===== config.mk =====
export PLATFORM = ihp-sg13g2
export DESIGN_NAME = acc_adder_param
export DESIGN_NICKNAME = d
export VERILOG_FILES = /design/src/rtl/acc_adder_pkg.sv /design/src/rtl/acc_adder_ext.sv /design/src/rtl/acc_adder_param.sv
export SDC_FILE = /design/constraint.sdc
export NUM_CORES = 1
export LEC_CHECK = 0
export BUFFER_PORTS_ARGS = -buffer_cell sg13g2_buf_2
export CAP_MARGIN = 0
export CORE_MARGIN = 35
export CORE_UTILIZATION = 64
export CTS_CLUSTER_SIZE = 6
export DETAILED_ROUTE_END_ITERATION = 8
export PLACE_DENSITY = 0.95
export SETUP_SLACK_MARGIN = 0.02
export SLEW_MARGIN = 40
export SYNTH_ARGS = -nofsm -noshare
export SYNTH_HDL_FRONTEND = slang
export SYNTH_HIERARCHICAL = 1
export SYNTH_SLANG_ARGS = --single-unit

===== constraint.sdc =====
create_clock -name clk -period 4 [get_ports clk]
set_input_delay 0.2 -clock clk [delete_from_list [all_inputs] [get_ports clk]]
set_output_delay 0.2 -clock clk [all_outputs]
set_load 0.02 [all_outputs]

===== src/rtl/acc_adder_pkg.sv =====
// Shared types and range helpers for the tap-summing accumulator.
// Range helpers return 64-bit signed bounds so callers can compare against any ACC_W < 64.
package acc_adder_pkg;

  typedef enum logic {ACC, HOLD} state_e;
  typedef enum logic {MODE_UNSIGNED, MODE_SIGNED} mode_e;

  localparam int unsigned BOUND_W = 64;

  // Accumulator must hold TAPS full-scale samples in either mode without overflow.
  function automatic int unsigned acc_width(int unsigned data_w, int unsigned taps);
    return data_w + $clog2(taps) + 1;
  endfunction

  function automatic logic signed [BOUND_W-1:0] smax(int unsigned w);
    logic [BOUND_W-1:0] one;
    one = 64'd1;
    return $signed((one << (w - 1)) - 64'd1);
  endfunction

  function automatic logic signed [BOUND_W-1:0] smin(int unsigned w);
    logic [BOUND_W-1:0] one;
    one = 64'd1;
    return $signed(~((one << (w - 1)) - 64'd1));
  endfunction

  function automatic logic signed [BOUND_W-1:0] umax(int unsigned w);
    logic [BOUND_W-1:0] one;
    one = 64'd1;
    return $signed((one << w) - 64'd1);
  endfunction

  function automatic logic signed [BOUND_W-1:0] umin(int unsigned w);
    return (w == 0) ? 64'sd0 : 64'sd0;
  endfunction

endpackage


===== src/rtl/acc_adder_ext.sv =====
// Combinational sign/zero extension of a DATA_W sample to ACC_W, selected by frame mode.
module acc_adder_ext
  import acc_adder_pkg::*;
#(
  parameter int unsigned DATA_W = 13,
  parameter int unsigned ACC_W  = 16
) (
  input  logic [DATA_W-1:0] din,
  input  mode_e             mode,
  output logic [ACC_W-1:0]  dout
);

  logic fill;

  assign fill = (mode == MODE_SIGNED) ? din[DATA_W-1] : 1'b0;
  assign dout = {{(ACC_W - DATA_W){fill}}, din};

endmodule


===== src/rtl/acc_adder_param.sv =====
// Frame accumulator: sums TAPS accepted samples, presents one OUT_W result with overflow flag.
// Build option ACC_ADDER_SATURATE_EN clamps out-of-range results instead of wrapping.
module acc_adder_param
  import acc_adder_pkg::*;
#(
  parameter int unsigned DATA_W = 13,
  parameter int unsigned TAPS   = 4,
  parameter int unsigned OUT_W  = 13,
  parameter int unsigned ACC_W  = acc_width(DATA_W, TAPS)
) (
  input  logic              clk,
  input  logic              rst,
  input  logic [DATA_W-1:0] in_data,
  input  logic              in_signed,
  input  logic              in_valid,
  output logic              in_ready,
  output logic [OUT_W-1:0]  out_sum,
  output logic              out_ovf,
  output logic              out_valid,
  input  logic              out_ready
);

  localparam int unsigned CNT_W = $clog2(TAPS + 1);
  localparam logic signed [BOUND_W-1:0] S_MAX = smax(OUT_W);
  localparam logic signed [BOUND_W-1:0] S_MIN = smin(OUT_W);
  localparam logic signed [BOUND_W-1:0] U_MAX = umax(OUT_W);
  localparam logic signed [BOUND_W-1:0] U_MIN = umin(OUT_W);

  state_e                    state_q;
  mode_e                     mode_q;
  mode_e                     frame_mode;
  logic signed [ACC_W-1:0]   acc_q;
  logic [CNT_W-1:0]          count_q;
  logic [ACC_W-1:0]          ext_data;
  logic signed [ACC_W-1:0]   sum_next;
  logic signed [BOUND_W-1:0] sum_wide;
  logic [OUT_W-1:0]          res;
  logic                      ovf;
  logic                      take;
  logic                      last;

  // The first sample of a frame sets the mode; later samples reuse the latched one.
  assign frame_mode = (count_q == '0) ? (in_signed ? MODE_SIGNED : MODE_UNSIGNED) : mode_q;

  acc_adder_ext #(
    .DATA_W (DATA_W),
    .ACC_W  (ACC_W)
  ) u_ext (
    .din  (in_data),
    .mode (frame_mode),
    .dout (ext_data)
  );

  assign sum_next = acc_q + $signed(ext_data);
  assign sum_wide = {{(BOUND_W - ACC_W){sum_next[ACC_W-1]}}, sum_next};
  assign in_ready = (state_q == ACC);
  assign take     = in_valid && in_ready;
  assign last     = (count_q == CNT_W'(TAPS - 1));

  always_comb begin
    ovf = 1'b0;
    res = sum_next[OUT_W-1:0];
    if (frame_mode == MODE_SIGNED) begin
      if (sum_wide > S_MAX) begin
        ovf = 1'b1;
`ifdef ACC_ADDER_SATURATE_EN
        res = S_MAX[OUT_W-1:0];
`endif
      end else if (sum_wide < S_MIN) begin
        ovf = 1'b1;
`ifdef ACC_ADDER_SATURATE_EN
        res = S_MIN[OUT_W-1:0];
`endif
      end
    end else begin
      if (sum_wide > U_MAX) begin
        ovf = 1'b1;
`ifdef ACC_ADDER_SATURATE_EN
        res = U_MAX[OUT_W-1:0];
`endif
      end else if (sum_wide < U_MIN) begin
        ovf = 1'b1;
`ifdef ACC_ADDER_SATURATE_EN
        res = U_MIN[OUT_W-1:0];
`endif
      end
    end
  end

  always_ff @(posedge clk) begin
    if (rst) begin
      state_q   <= ACC;
      mode_q    <= MODE_SIGNED;
      acc_q     <= '0;
      count_q   <= '0;
      out_sum   <= '0;
      out_ovf   <= 1'b0;
      out_valid <= 1'b0;
    end else begin
      case (state_q)
        ACC: begin
          if (take) begin
            acc_q   <= sum_next;
            count_q <= count_q + CNT_W'(1);
            mode_q  <= frame_mode;
            if (last) begin
              state_q   <= HOLD;
              out_sum   <= res;
              out_ovf   <= ovf;
              out_valid <= 1'b1;
            end
          end
        end
        HOLD: begin
          if (out_ready) begin
            state_q   <= ACC;
            acc_q     <= '0;
            count_q   <= '0;
            out_valid <= 1'b0;
          end
        end
        default: state_q <= ACC;
      endcase
    end
  end

endmodule


# Word level (Yosys, flattened, before mapping)
# Index checks and enable logic that the tools add are counted.
dict set report totals {
  reg_bits 36
  input_bits 18
  output_inout_bits 16
  wordCells 46
}
dict set report classes {
  addsub 2
  n_lt_le_gt_ge 4
  eq_ne 4
  mux 22
  n_bitwise 1
  n_reduce_logical 6
}
# cell count
set op_table {}
lappend op_table {{2-to-1 mux 16 bit} 2}
lappend op_table {{case mux 16 bit (2 select lines)} 1}
lappend op_table {{adder 16 x 14 -> 16 bit} 1}
lappend op_table {{> comparator 16 x 13 -> 1 bit (second input constant)} 1}
lappend op_table {{> comparator 16 x 14 -> 1 bit (second input constant)} 1}
lappend op_table {{less-than comparator 16 x 1 -> 1 bit (second input constant)} 1}
lappend op_table {{less-than comparator 16 x 13 -> 1 bit (second input constant)} 1}
lappend op_table {{2-to-1 mux 1 bit} 14}
lappend op_table {{2-to-1 mux 3 bit} 2}
lappend op_table {{case mux 3 bit (2 select lines)} 1}
lappend op_table {{AND reduction 3 bit} 2}
lappend op_table {{inequality test 2 x 1 -> 1 bit (second input constant)} 2}
lappend op_table {{case mux 1 bit (2 select lines)} 2}
lappend op_table {{AND reduction 2 bit} 2}
lappend op_table {{adder 3 x 1 -> 3 bit (second input constant)} 1}
lappend op_table {{equality test 3 x 2 -> 1 bit (second input constant)} 1}
lappend op_table {{logical NOT 3 bit} 1}
lappend op_table {{inequality test 2 bit (second input constant)} 1}
lappend op_table {{logical AND 1 bit} 1}
lappend op_table {{inverter 1 bit} 1}

# Depth between registers and ports, before layout
# Gate-level depths: netlist of run 1.
dict set report depth {
  depth_word 8
  ltp_mapped 13
  depth_no_buf 12
}

# Cells and area by module
# Netlist of run 1, hierarchy kept.
# module n_inst cells_each area_per_inst_um2 seq_area_each_um2
set by_module_without_submodules {}
lappend by_module_without_submodules {acc_adder_param 1 327 4526.6 1763.6}
lappend by_module_without_submodules {acc_adder_ext 1 17 125.2 0.0}

# Least setup slack after synthesis of run 1
# OpenSTA, ideal clock, no wires.
dict set report synth_path {
  kind {input to register}
  startpoint {input in_data[0]}
  endpoint {register out_ovf}
  setup_time_ns 0.122
  arrival_ns 1.877
  slack_ns 2.001
  cell_stages 13
  n_path_buf 1
  cell_sequence {buf_1 > a22oi_1 > o21ai_1 > a221oi_1 > or3_2 > a21oi_2 > a221oi_1 > or2_2 > mux2_1 > or4_1 > a221oi_1 > a21o_1 > o21ai_1}
}
dict set report synth_via {
  elab_chain_len 5
  word_cells_on_any_way 10
  cone_classes {add/sub (1); order compare (4); mux (5)}
}
# item line
set synth_lines {}
lappend synth_lines {{start: declaration} acc_adder_param.sv:13} ;# input logic [DATA_W-1:0] in_data,
lappend synth_lines {{adder 16 x 14 -> 16 bit (*)} acc_adder_param.sv:54} ;# assign sum_next = acc_q + $signed(ext_data);
lappend synth_lines {{less-than comparator 16 x 1 -> 1 bit / less-than comparator 16 x 13 -> 1 bit (equally long branches)} {acc_adder_param.sv:81, acc_adder_param.sv:69}}
lappend synth_lines {{2-to-1 mux 1 bit, on equally long branches} {acc_adder_param.sv:81, acc_adder_param.sv:69}}
lappend synth_lines {{2-to-1 mux 1 bit, on equally long branches} {acc_adder_param.sv:76, acc_adder_param.sv:64}}
lappend synth_lines {{2-to-1 mux 1 bit (*)} acc_adder_param.sv:63} ;# if (frame_mode == MODE_SIGNED) begin
lappend synth_lines {{end signal: assignment} acc_adder_param.sv:109} ;# out_ovf <= ovf;
lappend synth_lines {{end: declaration} acc_adder_param.sv:18} ;# output logic out_ovf,
# Mark *: on every way between the ends. The rest lies on a longest branch, timed or not.
# A chain may end at the register's enable or synchronous reset.

# Worst setup path in the final report of run 1
dict set report layout_path {
  startpoint {register acc_q[1]}
  endpoint {register out_ovf}
}
dict set report layout_via {
  elab_chain_len 5
  word_cells_on_any_way 10
  cone_classes {add/sub (1); order compare (4); mux (5)}
}
# item line
set layout_lines {}
lappend layout_lines {{start: declaration} acc_adder_param.sv:32} ;# logic signed [ACC_W-1:0] acc_q;
lappend layout_lines {{start signal: assignment} acc_adder_param.sv:103} ;# acc_q <= sum_next;
lappend layout_lines {{adder 16 x 14 -> 16 bit (*)} acc_adder_param.sv:54}
lappend layout_lines {{less-than comparator 16 x 1 -> 1 bit / less-than comparator 16 x 13 -> 1 bit (equally long branches)} {acc_adder_param.sv:81, acc_adder_param.sv:69}}
lappend layout_lines {{2-to-1 mux 1 bit, on equally long branches} {acc_adder_param.sv:81, acc_adder_param.sv:69}}
lappend layout_lines {{2-to-1 mux 1 bit, on equally long branches} {acc_adder_param.sv:76, acc_adder_param.sv:64}}
lappend layout_lines {{2-to-1 mux 1 bit (*)} acc_adder_param.sv:63}
# Marks and branches as above.

==> results of run 1 <==
[cell families after synthesis]
kind of cell,Yosys count,share of synthesized area (%)
flops,36,37.9
mux,3,1.17
compound gates,88,19.8
other cells,1,0.156
simple gates,148,26.7
buf+inv,42,6.08
xor+xnor,26,8.11
[Yosys cell counts, drive strengths merged, types with 10 or more instances]
cell type	number
nand2	43
nor2	41
dfrbpq	36
a21oi	32
buf	29
o21ai	21
nor3	20
a21o	19
xnor2	19
inv	13
and2	11
a22oi	10
[layout make-up]
type | count | area [µm²]
Sequential cell | 36 | 1760
Tie cell | 36 | 261
Clock inverter | 4 | 21.8
Inverter | 13 | 70.8
Fill cell | 323 | 1500
Timing Repair Buffer | 47 | 401
Multi-Input combinational cell | 265 | 2600
Clock buffer | 9 | 131
[power groups by stage]
stage / Combinational [mW] / Clock (mW) / Sequential [mW]
3_3_place_gp: 0.131 / 0 / 0.524
2_1_floorplan: 0.111 / 0 / 0.522
5_1_grt: 0.153 / 0.189 / 0.520
6_report: 0.138 / 0.170 / 0.519
4_1_cts: 0.136 / 0.175 / 0.519
3_5_place_dp: 0.135 / 0 / 0.525
[cells in the final DEF (no fill, tap or decap), types with 7 or more instances in the layout]
master    instances
a21o_1           19
a21oi_1          31
a22oi_1          10
and2_1           11
buf_1            14
buf_2            33
buf_4             9
dfrbpq_1         36
inv_1            17
nand2_1          43
nor2_1           40
nor2b_1           7
nor3_1           20
o21ai_1          21
tiehi            36
xnor2_1          19
xor2_1            7
[layer usage]
layer	vias up	track usage, %
Metal3	86	7.90
Metal5	-	0
Metal2	988	12.6
Metal4	2	0
Metal1	1279	-
[worst max-delay path, cell delays in order, from the launching register on]
cell and delay (ns):
dfrbpq_1 0.23, a22oi_1 0.11, o21ai_1 0.15, a221oi_1 0.15, or3_2 0.25, o21ai_1 0.19
nor3_1 0.08, a221oi_1 0.23, nor2_2 0.11, or4_1 0.23, a221oi_1 0.17, a21o_1 0.12
o21ai_1 0.06
[path summary, 6_finish.rpt]
path / start / endpoint / slack, ns / cells past startpoint
min reg2reg: out_sum[3] / out_sum[3] / 0.29 / 2
min: rst / out_sum[12] / 0.14 / 2
max reg2reg: acc_q[1] / out_ovf / 1.80 / 12
max: acc_q[1] / out_ovf / 1.80 / 12
[state kept, by name, summed over array words and instances, names as in the netlist]
register	flops
out_sum	13
out_ovf	1
count_q	3
mode_q	1
state_q	1
acc_q	16
out_valid	1
[per-stage QoR]
stage          utilization [%]  setup slack, ns  instance area [µm²]  total power, mW  hold WS (ns)
6_report                  77.8             1.80                 5250            0.828         0.143
5_1_grt                   77.8             1.69                 5250            0.862         0.134
4_1_cts                   77.8             1.85                 5250            0.830         0.134
3_5_place_dp              75.5             1.80                 5090            0.660         0.286
3_3_place_gp              75.5             1.88                 5090            0.655         0.282
2_1_floorplan                -             2.00                 4910            0.633         0.310
==> tab_implementation.tex, run 1 <==
\begin{tabular}{lr}
\hline
Metric & Value \\
\hline
\multicolumn{2}{l}{\textbf{Outcome}} \\
Status & completed \\
\multicolumn{2}{l}{\textbf{Setup path}} \\
Worst setup EP type & register \\
Highest fanout seen on the critical path & 5 \\
Crit path launch type & register \\
Crit path arrival time & 2.30 ns \\
Critical path data required time & roughly 4.1 ns \\
Crit path kind & register to register \\
\multicolumn{2}{l}{\textbf{CTS}} \\
Number of CTS-inserted buffers & 9 \\
Maximum clock insertion buffer count & 2 \\
Worst-path clk slew & 0.04 ns \\
CTS tree & built \\
Post CTS Setup Buffer Count & 0 \\
Resized cells post-CTS & 0 \\
Clock latency on the worst-skew pair & roughly 0.22 ns \\
Sink Count & 36 \\
CTS Root Buffer Type & buf\_4 \\
Number of buffers added to fix hold violations after cts & 0 \\
Maximum level of the CTS H-tree & 3 \\
\multicolumn{2}{l}{\textbf{Detailed routing}} \\
Metal4 wire length & 465 µm \\
Metal2 wire length & 4650 µm \\
Number of vias after detailed routing & 2355 \\
Metal3 wire length & 3830 µm \\
Detailed router's first-iteration violation count & 186 \\
Number of vias per cell & roughly 5.7 \\
Sum of routed wire length over all layers & 8960 µm \\
Remaining antenna violation count after routing & 0 \\
Total iterations of the first detailed-routing run & 4 \\
Drt drc & 0 \\
Routed WL per cell & approximately 22 µm \\
Top layer reached by signal wires & Metal5 \\
\multicolumn{2}{l}{\textbf{Final layout}} \\
Count of non-filler cells in the finished layout & 410 \\
Fraction of layout instances using a drive strength above 1 & 11.5\% \\
Net count, final & 426 \\
P\&R area growth vs syn & 12.8\% \\
Antenna diode instance count & 0 \\
\multicolumn{2}{l}{\textbf{Yosys}} \\
Area share of the largest cell type after synthesis & 37.9\% \\
Syn Inst Count & 344 \\
Cells taking the most area after synthesis & dfrbpq\_1 38\%, nand2\_1 6.7\%, nor2\_1 6.2\% \\
Post-synthesis register bit count & 36 \\
Most area-hungry cell type in the Yosys netlist & dfrbpq\_1 \\
Synth Cell Area & 4650 µm² \\
Mean instance size in the synthesized netlist & 13.5 µm² \\
Most common flop cell mapped by yosys & dfrbpq\_1 \\
Total of warnings raised by yosys & 4 \\
Sequential cell area fraction in the yosys report & 37.9\% \\
Netlist cell types & 31 \\
\multicolumn{2}{l}{\textbf{Min path}} \\
Path type of the worst min-delay path & primary input to register \\
\multicolumn{2}{l}{\textbf{Power and ir drop}} \\
Leakage power & 116 nW \\
Proportion of power drawn by flip-flops and latches & 62.7\% \\
Portion of total power attributed to combinational logic & 16.7\% \\
Peak ir drop on the vdd network & 0.00225 V \\
Internal power & roughly 0.65 mW \\
PD cells & around 160 nW/µm² \\
Switching share of power & about 21\% \\
Net load switching power & approximately 0.18 mW \\
Part of the total power dissipated in the clock network & 20.6\% \\
\multicolumn{2}{l}{\textbf{Timing}} \\
Aggregate negative setup slack & 0 ns \\
Max-Slew Margin vs Limit & 79.0\% \\
Maximum clock frequency & approximately 460 MHz \\
Final number of hold-violating endpoints & 0 \\
Time the final worst path needs with I/O delays and setup & 2.20 ns \\
Unrepaired setup endpoints after global routing & no \\
Pins Over Slew Limit & 0 \\
Number of setup violations in the final report & 0 \\
Slew at the pin closest to its max-slew limit & between 0.5 and 0.6 ns \\
Worst Clk Skew & about 0.0029 ns \\
Final Cycle Share & 54.9\% \\
Number of max-fanout violations in the final report & 0 \\
\multicolumn{2}{l}{\textbf{Placed design}} \\
Post-detail-place hpwl & 7260 µm \\
Cell Count Post-Placement & 397 \\
Final GP Congestion & 0.487 \\
Count of port buffers added during placement & 33 \\
\multicolumn{2}{l}{\textbf{Global routing}} \\
Pin count of the biggest net entering global routing & 9 \\
All-Layer GR Usage & under 10\% \\
First-pass GRT wire length & between 10000 and 15000 µm \\
Final global-route overflow total & 0 \\
Via count of the first global-routing pass & 2275 \\
Initial antenna violation count & 0 \\
\multicolumn{2}{l}{\textbf{Floorplanning}} \\
Initial cell density of the core & 69.0\% \\
Core Rows & 21 \\
\# Taps & 0 \\
Number of top-level design ports & 34 \\
Die span in y & 155 µm \\
Std-Cell Core Area & 6740 µm² \\
Width of the chip & approximately 160 µm \\
Die footprint & 24100 µm² \\
\multicolumn{2}{l}{\textbf{Run}} \\
Max-cap violations & 0 \\
\hline
\end{tabular}
Note: power is estimated with default switching activity, not from simulation.
==> run 2: changes to the inputs <==
CORE_UTILIZATION = 59   (was 64)
PLACE_DENSITY = 0.9   (was 0.95)
clock period = 2.2 ns   (was 4 ns; I/O delays follow)
==> tab_implementation.tex, run 2 (synthesis results as in run 1) <==
\begin{tabular}{lr}
\hline
Metric & Value \\
\hline
\multicolumn{2}{l}{\textbf{Global routing}} \\
Via count of the first global-routing pass & 2367 (+4.0\%) \\
First-pass GRT wire length & 14800 µm (+5.9\%) \\
Initial antenna violation count & 0 (unchanged) \\
Final global-route overflow total & 0 (unchanged) \\
All-Layer GR Usage & 4.95\% (-0.065 points) \\
Pin count of the biggest net entering global routing & 9 (unchanged) \\
\multicolumn{2}{l}{\textbf{Power and ir drop}} \\
Net load switching power & 0.338 mW (+90\%) \\
Internal power & 1.19 mW (+83\%) \\
Portion of total power attributed to combinational logic & 17.5\% (+0.8 points) \\
Proportion of power drawn by flip-flops and latches & 61.9\% (-0.8 points) \\
Part of the total power dissipated in the clock network & 20.7\% (about the same) \\
Peak ir drop on the vdd network & 0.00170 V (-24\%) \\
PD cells & 286 nW/µm² (+81\%) \\
Leakage power & 145 nW (+25\%) \\
Switching share of power & 22.1\% (+0.62 points) \\
Power, Total & 1.53 mW (+85\%) \\
\multicolumn{2}{l}{\textbf{Detailed routing}} \\
Number of vias after detailed routing & 2515 (+6.8\%) \\
Top layer reached by signal wires & Metal4 \\
Routed WL per cell & 22.7 µm (+3.8\%) \\
Total iterations of the first detailed-routing run & 4 (unchanged) \\
Metal3 wire length & 4140 µm (+8.2\%) \\
Detailed router's first-iteration violation count & 190 (+2.2\%) \\
Sum of routed wire length over all layers & 9500 µm (+6.1\%) \\
Number of vias per cell & 6.00 (+4.5\%) \\
Remaining antenna violation count after routing & 0 (unchanged) \\
Metal4 wire length & 453 µm (-2.6\%) \\
Metal2 wire length & 4910 µm (+5.6\%) \\
Drt drc & 0 (unchanged) \\
\multicolumn{2}{l}{\textbf{Final layout}} \\
Flip-flop count of the largest register after layout & 16 (unchanged) \\
P\&R area growth vs syn & 14.8\% \\
Most frequent cells in the layout & 43 x nand2\_1, 40 x nor2\_1, 36 x tiehi, 35 x buf\_2, 33 x dfrbpq\_1 \\
Fraction of layout instances using a drive strength above 1 & 13.1\% (+1.7 points) \\
Net count, final & 435 (+2.1\%) \\
Regs by FF count & acc\_q: 16 flops, out\_sum: 13 flops, count\_q: 3 flops \\
Most common cell after layout, fill and taps aside & nand2\_1 \\
Top register by number of flip-flops & acc\_q \\
Antenna diode instance count & 0 (unchanged) \\
Count of non-filler cells in the finished layout & 419 (+2.2\%) \\
Final design area excluding fillers & 5340 µm² (+1.8\%) \\
\multicolumn{2}{l}{\textbf{CTS}} \\
Clock latency on the worst-skew pair & 0.23 ns (about the same) \\
Maximum clock insertion buffer count & 2 (unchanged) \\
Maximum level of the CTS H-tree & 3 (unchanged) \\
Number of CTS-inserted buffers & 9 (unchanged) \\
CTS Root Buffer Type & buf\_4 \\
Number of buffers added to fix hold violations after cts & 0 (unchanged) \\
Worst-path clk slew & 0.04 ns (about the same) \\
CTS tree & built \\
Sink Count & 36 (unchanged) \\
\multicolumn{2}{l}{\textbf{Floorplanning}} \\
Number of top-level design ports & 34 (unchanged) \\
Core Rows & 22 (+4.8\%) \\
\# Taps & 0 (unchanged) \\
Width of the chip & 159 µm (+2.3\%) \\
Die footprint & 25200 µm² (+4.6\%) \\
Std-Cell Core Area & 7340 µm² (+8.9\%) \\
Initial cell density of the core & 63.3\% (-5.6 points) \\
Die span in y & 159 µm (+2.3\%) \\
\multicolumn{2}{l}{\textbf{Min path}} \\
Path type of the worst min-delay path & primary input to register \\
Worst Hold Launch & rst \\
\multicolumn{2}{l}{\textbf{Setup path}} \\
Slowest library cell on the worst path & a221oi\_1 \\
Highest fanout seen on the critical path & 4 (-1) \\
RR Startpoint & acc\_q[1] \\
Worst setup EP type & register \\
Critical path, cell by cell & a22oi\_1, o21ai\_1, a221oi\_1, buf\_1, buf\_2, nor4\_2, nor3\_2, a21o\_1, a221oi\_1, and2\_1, or4\_1, a221oi\_1, a21o\_1, o21ai\_1 \\
Crit path kind & register to register \\
Crit path launch type & register \\
Startpoint of the worst setup timing path & acc\_q[1] \\
CP peak stage delay & 0.25 ns (about the same) \\
Crit path arrival time & 2.23 ns (-0.07 ns) \\
Critical path data required time & 2.29 ns (-1.82 ns) \\
Cell mode on critical path & a221oi\_1 \\
\multicolumn{2}{l}{\textbf{Placed design}} \\
Final GP Congestion & 0.502 (+3.1\%) \\
Cell Count Post-Placement & 397 (unchanged) \\
Placed cell area & 5100 µm² (about the same) \\
Post-detail-place hpwl & 7430 µm (+2.4\%) \\
Count of port buffers added during placement & 33 (unchanged) \\
\multicolumn{2}{l}{\textbf{Run}} \\
Max-cap violations & 0 (unchanged) \\
\multicolumn{2}{l}{\textbf{Timing}} \\
Number of max-fanout violations in the final report & 0 (unchanged) \\
Maximum clock frequency & 467 MHz (+2.7\%) \\
Pins Over Slew Limit & 0 (unchanged) \\
Slew at the pin closest to its max-slew limit & 0.645 ns (+0.119 ns) \\
Time the final worst path needs with I/O delays and setup & 2.14 ns (-0.0567 ns) \\
Max-Slew Margin vs Limit & 74.3\% (-4.7 points) \\
Worst Clk Skew & 0.00640 ns (+0.00355 ns) \\
Final number of hold-violating endpoints & 0 (unchanged) \\
Final Cycle Share & 97.2\% (+42 points) \\
Number of setup violations in the final report & 0 (unchanged) \\
\multicolumn{2}{l}{\textbf{Outcome}} \\
Status & completed \\
\hline
\end{tabular}
run 2: cell count changes in the layout (fill, tap and decap cells not counted), sizes merged:
cell and change:
buf +9
run 2: area by class of cell:
type,instances,area (µm²)
clock buffers,9,131
clock inverters,4,21.8
fillers,381,2000
inverters,13,70.8
multi-input cells,265,2620
flip-flops and latches,36,1770
tie cells,36,261
repair buffers,56,470
run 2: critical path: cells and delay by family, from the launching register on:
kind,cells,cell delay (ns)
flip-flops,1,0.20
AO/OA/AOI/OAI,8,1.10
buffers and inverters,2,0.18
AND/OR/NAND/NOR,4,0.53
run 2: timing repair:
| item | 4_1_cts | 5_1_grt |
|---|---|---|
| setup endpoints to repair | 1 | 1 |
| setup buffers | 1 | 8 |
| pin swaps | 1 | 15 |
| hold endpoints to repair | 0 | 0 |
| gates resized for setup | 0 | 7 |
run 2: power by group through the flow:
stage	Combinational, mW	Clock (mW)	Sequential (mW)
after detailed placement	0.247	0	0.955
after global placement	0.239	0	0.952
final	0.267	0.316	0.945
after CTS	0.250	0.323	0.944
after floorplan	0.202	0	0.948
after global routing	0.293	0.351	0.947
run 2: final timing paths:
check	endpoint	slack, ns	cells past startpoint
worst max-delay path	out_ovf	0.06	14
worst min register to register	out_valid	0.30	2
worst min-delay path	acc_q[14]	0.05	2
worst max register to register	out_ovf	0.06	14
run 2: metal layers:
metal,vias to the layer above,GRT usage [%]
Metal2,1126,12.3
Metal3,90,7.92
Metal5,-,0
Metal4,0,0
Metal1,1299,-
run 2: stage by stage:
step | setup TNS, ns | hold WS [ns] | setup WS, ns | utilization, %
CTS | 0 | 0.0405 | 0.0524 | 71.6
finish | 0 | 0.0548 | 0.0605 | 72.7
floorplan | 0 | 0.262 | 0.289 | -
global placement | 0 | 0.275 | 0.152 | 69.4
global route | -0.0200 | 0.0376 | -0.0200 | 72.7
detailed placement | 0 | 0.281 | 0.0365 | 69.4
==> run 3: changes to the inputs <==
CORE_ASPECT_RATIO = 1.25   (was not set)
CORE_MARGIN = 17   (was 35)
==> tab_implementation.tex, run 3 (synthesis results as in run 1) <==
\begin{tabular}{lr}
\hline
Metric & Value \\
\hline
\multicolumn{2}{l}{\textbf{Power and ir drop}} \\
Peak ir drop on the vdd network & 0.00290 V (+70\%) \\
Leakage power & 156 nW (+8.0\%) \\
PD cells & 283 nW/µm² (-1.1\%) \\
\multicolumn{2}{l}{\textbf{Placed design}} \\
Count of port buffers added during placement & 33 (unchanged) \\
Final GP Congestion & 0.486 (-3.1\%) \\
Post-detail-place hpwl & 6770 µm (-8.9\%) \\
Placed cell area & 5100 µm² (+0.11\%) \\
\multicolumn{2}{l}{\textbf{Floorplanning}} \\
Core Rows & 25 (+14\%) \\
Number of top-level design ports & 34 (unchanged) \\
Die span in y & 133 µm (-16\%) \\
Initial cell density of the core & 62.5\% (-0.80 points) \\
Die footprint & 15100 µm² (-40\%) \\
\# Taps & 0 (unchanged) \\
Width of the chip & 113 µm (-29\%) \\
Std-Cell Core Area & 7440 µm² (+1.3\%) \\
\multicolumn{2}{l}{\textbf{Timing}} \\
Maximum clock frequency & 473 MHz (+1.1\%) \\
Max-Slew Margin vs Limit & 80.2\% (+5.9 points) \\
Slew at the pin closest to its max-slew limit & 0.496 ns (-0.149 ns) \\
Worst Clk Skew & 0.00623 ns (-0.000167 ns) \\
Final Cycle Share & 96.2\% (-1.1 points) \\
Time the final worst path needs with I/O delays and setup & 2.12 ns (-0.0242 ns) \\
Number of setup violations in the final report & 0 (unchanged) \\
Unrepaired setup endpoints after global routing & yes \\
Aggregate negative setup slack & 0 ns (unchanged) \\
Pins Over Slew Limit & 0 (unchanged) \\
Number of max-fanout violations in the final report & 0 (unchanged) \\
Final number of hold-violating endpoints & 0 (unchanged) \\
\multicolumn{2}{l}{\textbf{Setup path}} \\
Worst setup EP type & register \\
Highest fanout seen on the critical path & 5 (+1) \\
Endpoint of the worst-slack reg-to-reg timing path & out\_ovf \\
Crit path launch type & register \\
Critical path data required time & 2.30 ns (about the same) \\
Crit path kind & register to register \\
RR Startpoint & acc\_q[1] \\
Crit path arrival time & 2.21 ns (-0.02 ns) \\
Reg-to-reg slack, setup & 0.08 ns (+0.02 ns) \\
Reg2Reg Depth & 12 (-2) \\
\multicolumn{2}{l}{\textbf{Final layout}} \\
Most common cell after layout, fill and taps aside & nand2\_1 \\
Top register by number of flip-flops & acc\_q \\
Regs by FF count & acc\_q: 16 flops, out\_sum: 13 flops, count\_q: 3 flops \\
Most frequent cells in the layout & 43 x nand2\_1, 40 x nor2\_1, 36 x tiehi, 33 x buf\_2, 32 x dfrbpq\_1 \\
Final design area excluding fillers & 5400 µm² (+1.1\%) \\
Fraction of layout instances using a drive strength above 1 & 12.6\% (-0.48 points) \\
P\&R area growth vs syn & 16.0\% \\
Antenna diode instance count & 0 (unchanged) \\
Core occupancy in the finished layout & 72.6\% (-0.17 points) \\
Net count, final & 443 (+1.8\%) \\
Flip-flop count of the largest register after layout & 16 (unchanged) \\
\multicolumn{2}{l}{\textbf{Global routing}} \\
Final global-route overflow total & 0 (unchanged) \\
Pin count of the biggest net entering global routing & 9 (unchanged) \\
First-pass GRT wire length & 14300 µm (-3.6\%) \\
Via count of the first global-routing pass & 2452 (+3.6\%) \\
Initial antenna violation count & 0 (unchanged) \\
All-Layer GR Usage & 8.27\% (+3.3 points) \\
\multicolumn{2}{l}{\textbf{Detailed routing}} \\
Total iterations of the first detailed-routing run & 4 (unchanged) \\
Routed WL per cell & 20.9 µm (-7.9\%) \\
Detailed router's first-iteration violation count & 229 (+21\%) \\
Number of vias per cell & 6.01 (+0.19\%) \\
Drt drc & 0 (unchanged) \\
Remaining antenna violation count after routing & 0 (unchanged) \\
Sum of routed wire length over all layers & 8910 µm (-6.2\%) \\
Number of vias after detailed routing & 2568 (+2.1\%) \\
\multicolumn{2}{l}{\textbf{Min path}} \\
Path type of the worst min-delay path & primary input to register \\
Worst Hold Launch & rst \\
Cell count of the worst hold path & 2 (unchanged) \\
End point of the worst hold path & out\_sum[11] \\
\multicolumn{2}{l}{\textbf{CTS}} \\
Number of buffers added to fix hold violations after cts & 0 (unchanged) \\
Worst-path clk slew & 0.04 ns (about the same) \\
Sink Count & 36 (unchanged) \\
CTS Root Buffer Type & buf\_4 \\
Maximum level of the CTS H-tree & 3 (unchanged) \\
Number of CTS-inserted buffers & 9 (unchanged) \\
Clock latency on the worst-skew pair & 0.22 ns (about the same) \\
CTS tree & built \\
Maximum clock insertion buffer count & 2 (unchanged) \\
\multicolumn{2}{l}{\textbf{Outcome}} \\
Status & completed \\
\multicolumn{2}{l}{\textbf{Run}} \\
Max-cap violations & 0 (unchanged) \\
\hline
\end{tabular}
## run 3: routing by layer
metal	wire length, µm	track usage (%)	up-vias	part of all wire, %
Metal1	-	-	1314	-
Metal2	4830	22.1	1155	54
Metal3	3500	12.0	97	39
Metal4	571	0.124	2	6.4
Metal5	12	0	-	0.13
## run 3: worst max path at each step
stage,from,to
after global placement,acc_q[1],out_ovf
final,acc_q[1],out_ovf
after CTS,acc_q[1],out_ovf
after floorplan,acc_q[1],out_ovf
after detailed placement,acc_q[1],out_ovf
after global routing,acc_q[1],out_ovf
## run 3: critical path: stages, from the launching register on
cell,delay [ns]
dfrbpq_2,0.20
a22oi_1,0.11
o21ai_1,0.12
a221oi_1,0.22
or3_2,0.18
a21oi_2,0.08
a221oi_1,0.18
or2_2,0.16
mux2_1,0.17
or4_1,0.22
a221oi_1,0.18
a21o_1,0.12
o21ai_1,0.06
## run 3: metrics by stage
| stage | worst slack, ns | power [mW] | hold slack, ns | cells |
|---|---|---|---|---|
| finish | 0.0847 | 1.53 | 0.0669 | 427 |
| global route | -0.105 | 1.59 | 0.0508 | 427 |
| CTS | 0.0269 | 1.52 | 0.0573 | 413 |
| detailed placement | 0.00138 | 1.20 | 0.290 | 398 |
| global placement | 0.139 | 1.19 | 0.273 | 398 |
| floorplan | 0.289 | 1.15 | 0.262 | 379 |
## run 3: area by class of cell
type / instances / area (µm²)
multi-input cells: 265 / 2620
fillers: 349 / 2040
flip-flops and latches: 36 / 1770
repair buffers: 64 / 524
tie cells: 36 / 261
clock buffers: 9 / 131
inverters: 13 / 70.8
clock inverters: 4 / 21.8
## run 3: repair_timing
| item | 4_1_cts | 5_1_grt |
|---|---|---|
| resized for setup | 0 | 7 |
| pin swaps | 2 | 19 |
| endpoints found under the hold margin | 0 | 0 |
| endpoints found under the setup margin | 1 | 3 |
| setup buffers | 2 | 15 |
## run 3: power breakdown
| part | internal (mW) | total [mW] | switching, mW |
|---|---|---|---|
| Clock | 0.155 | 0.312 | 0.157 |
| Sequential | 0.922 | 0.944 | 0.0222 |
| Combinational | 0.115 | 0.271 | 0.156 |
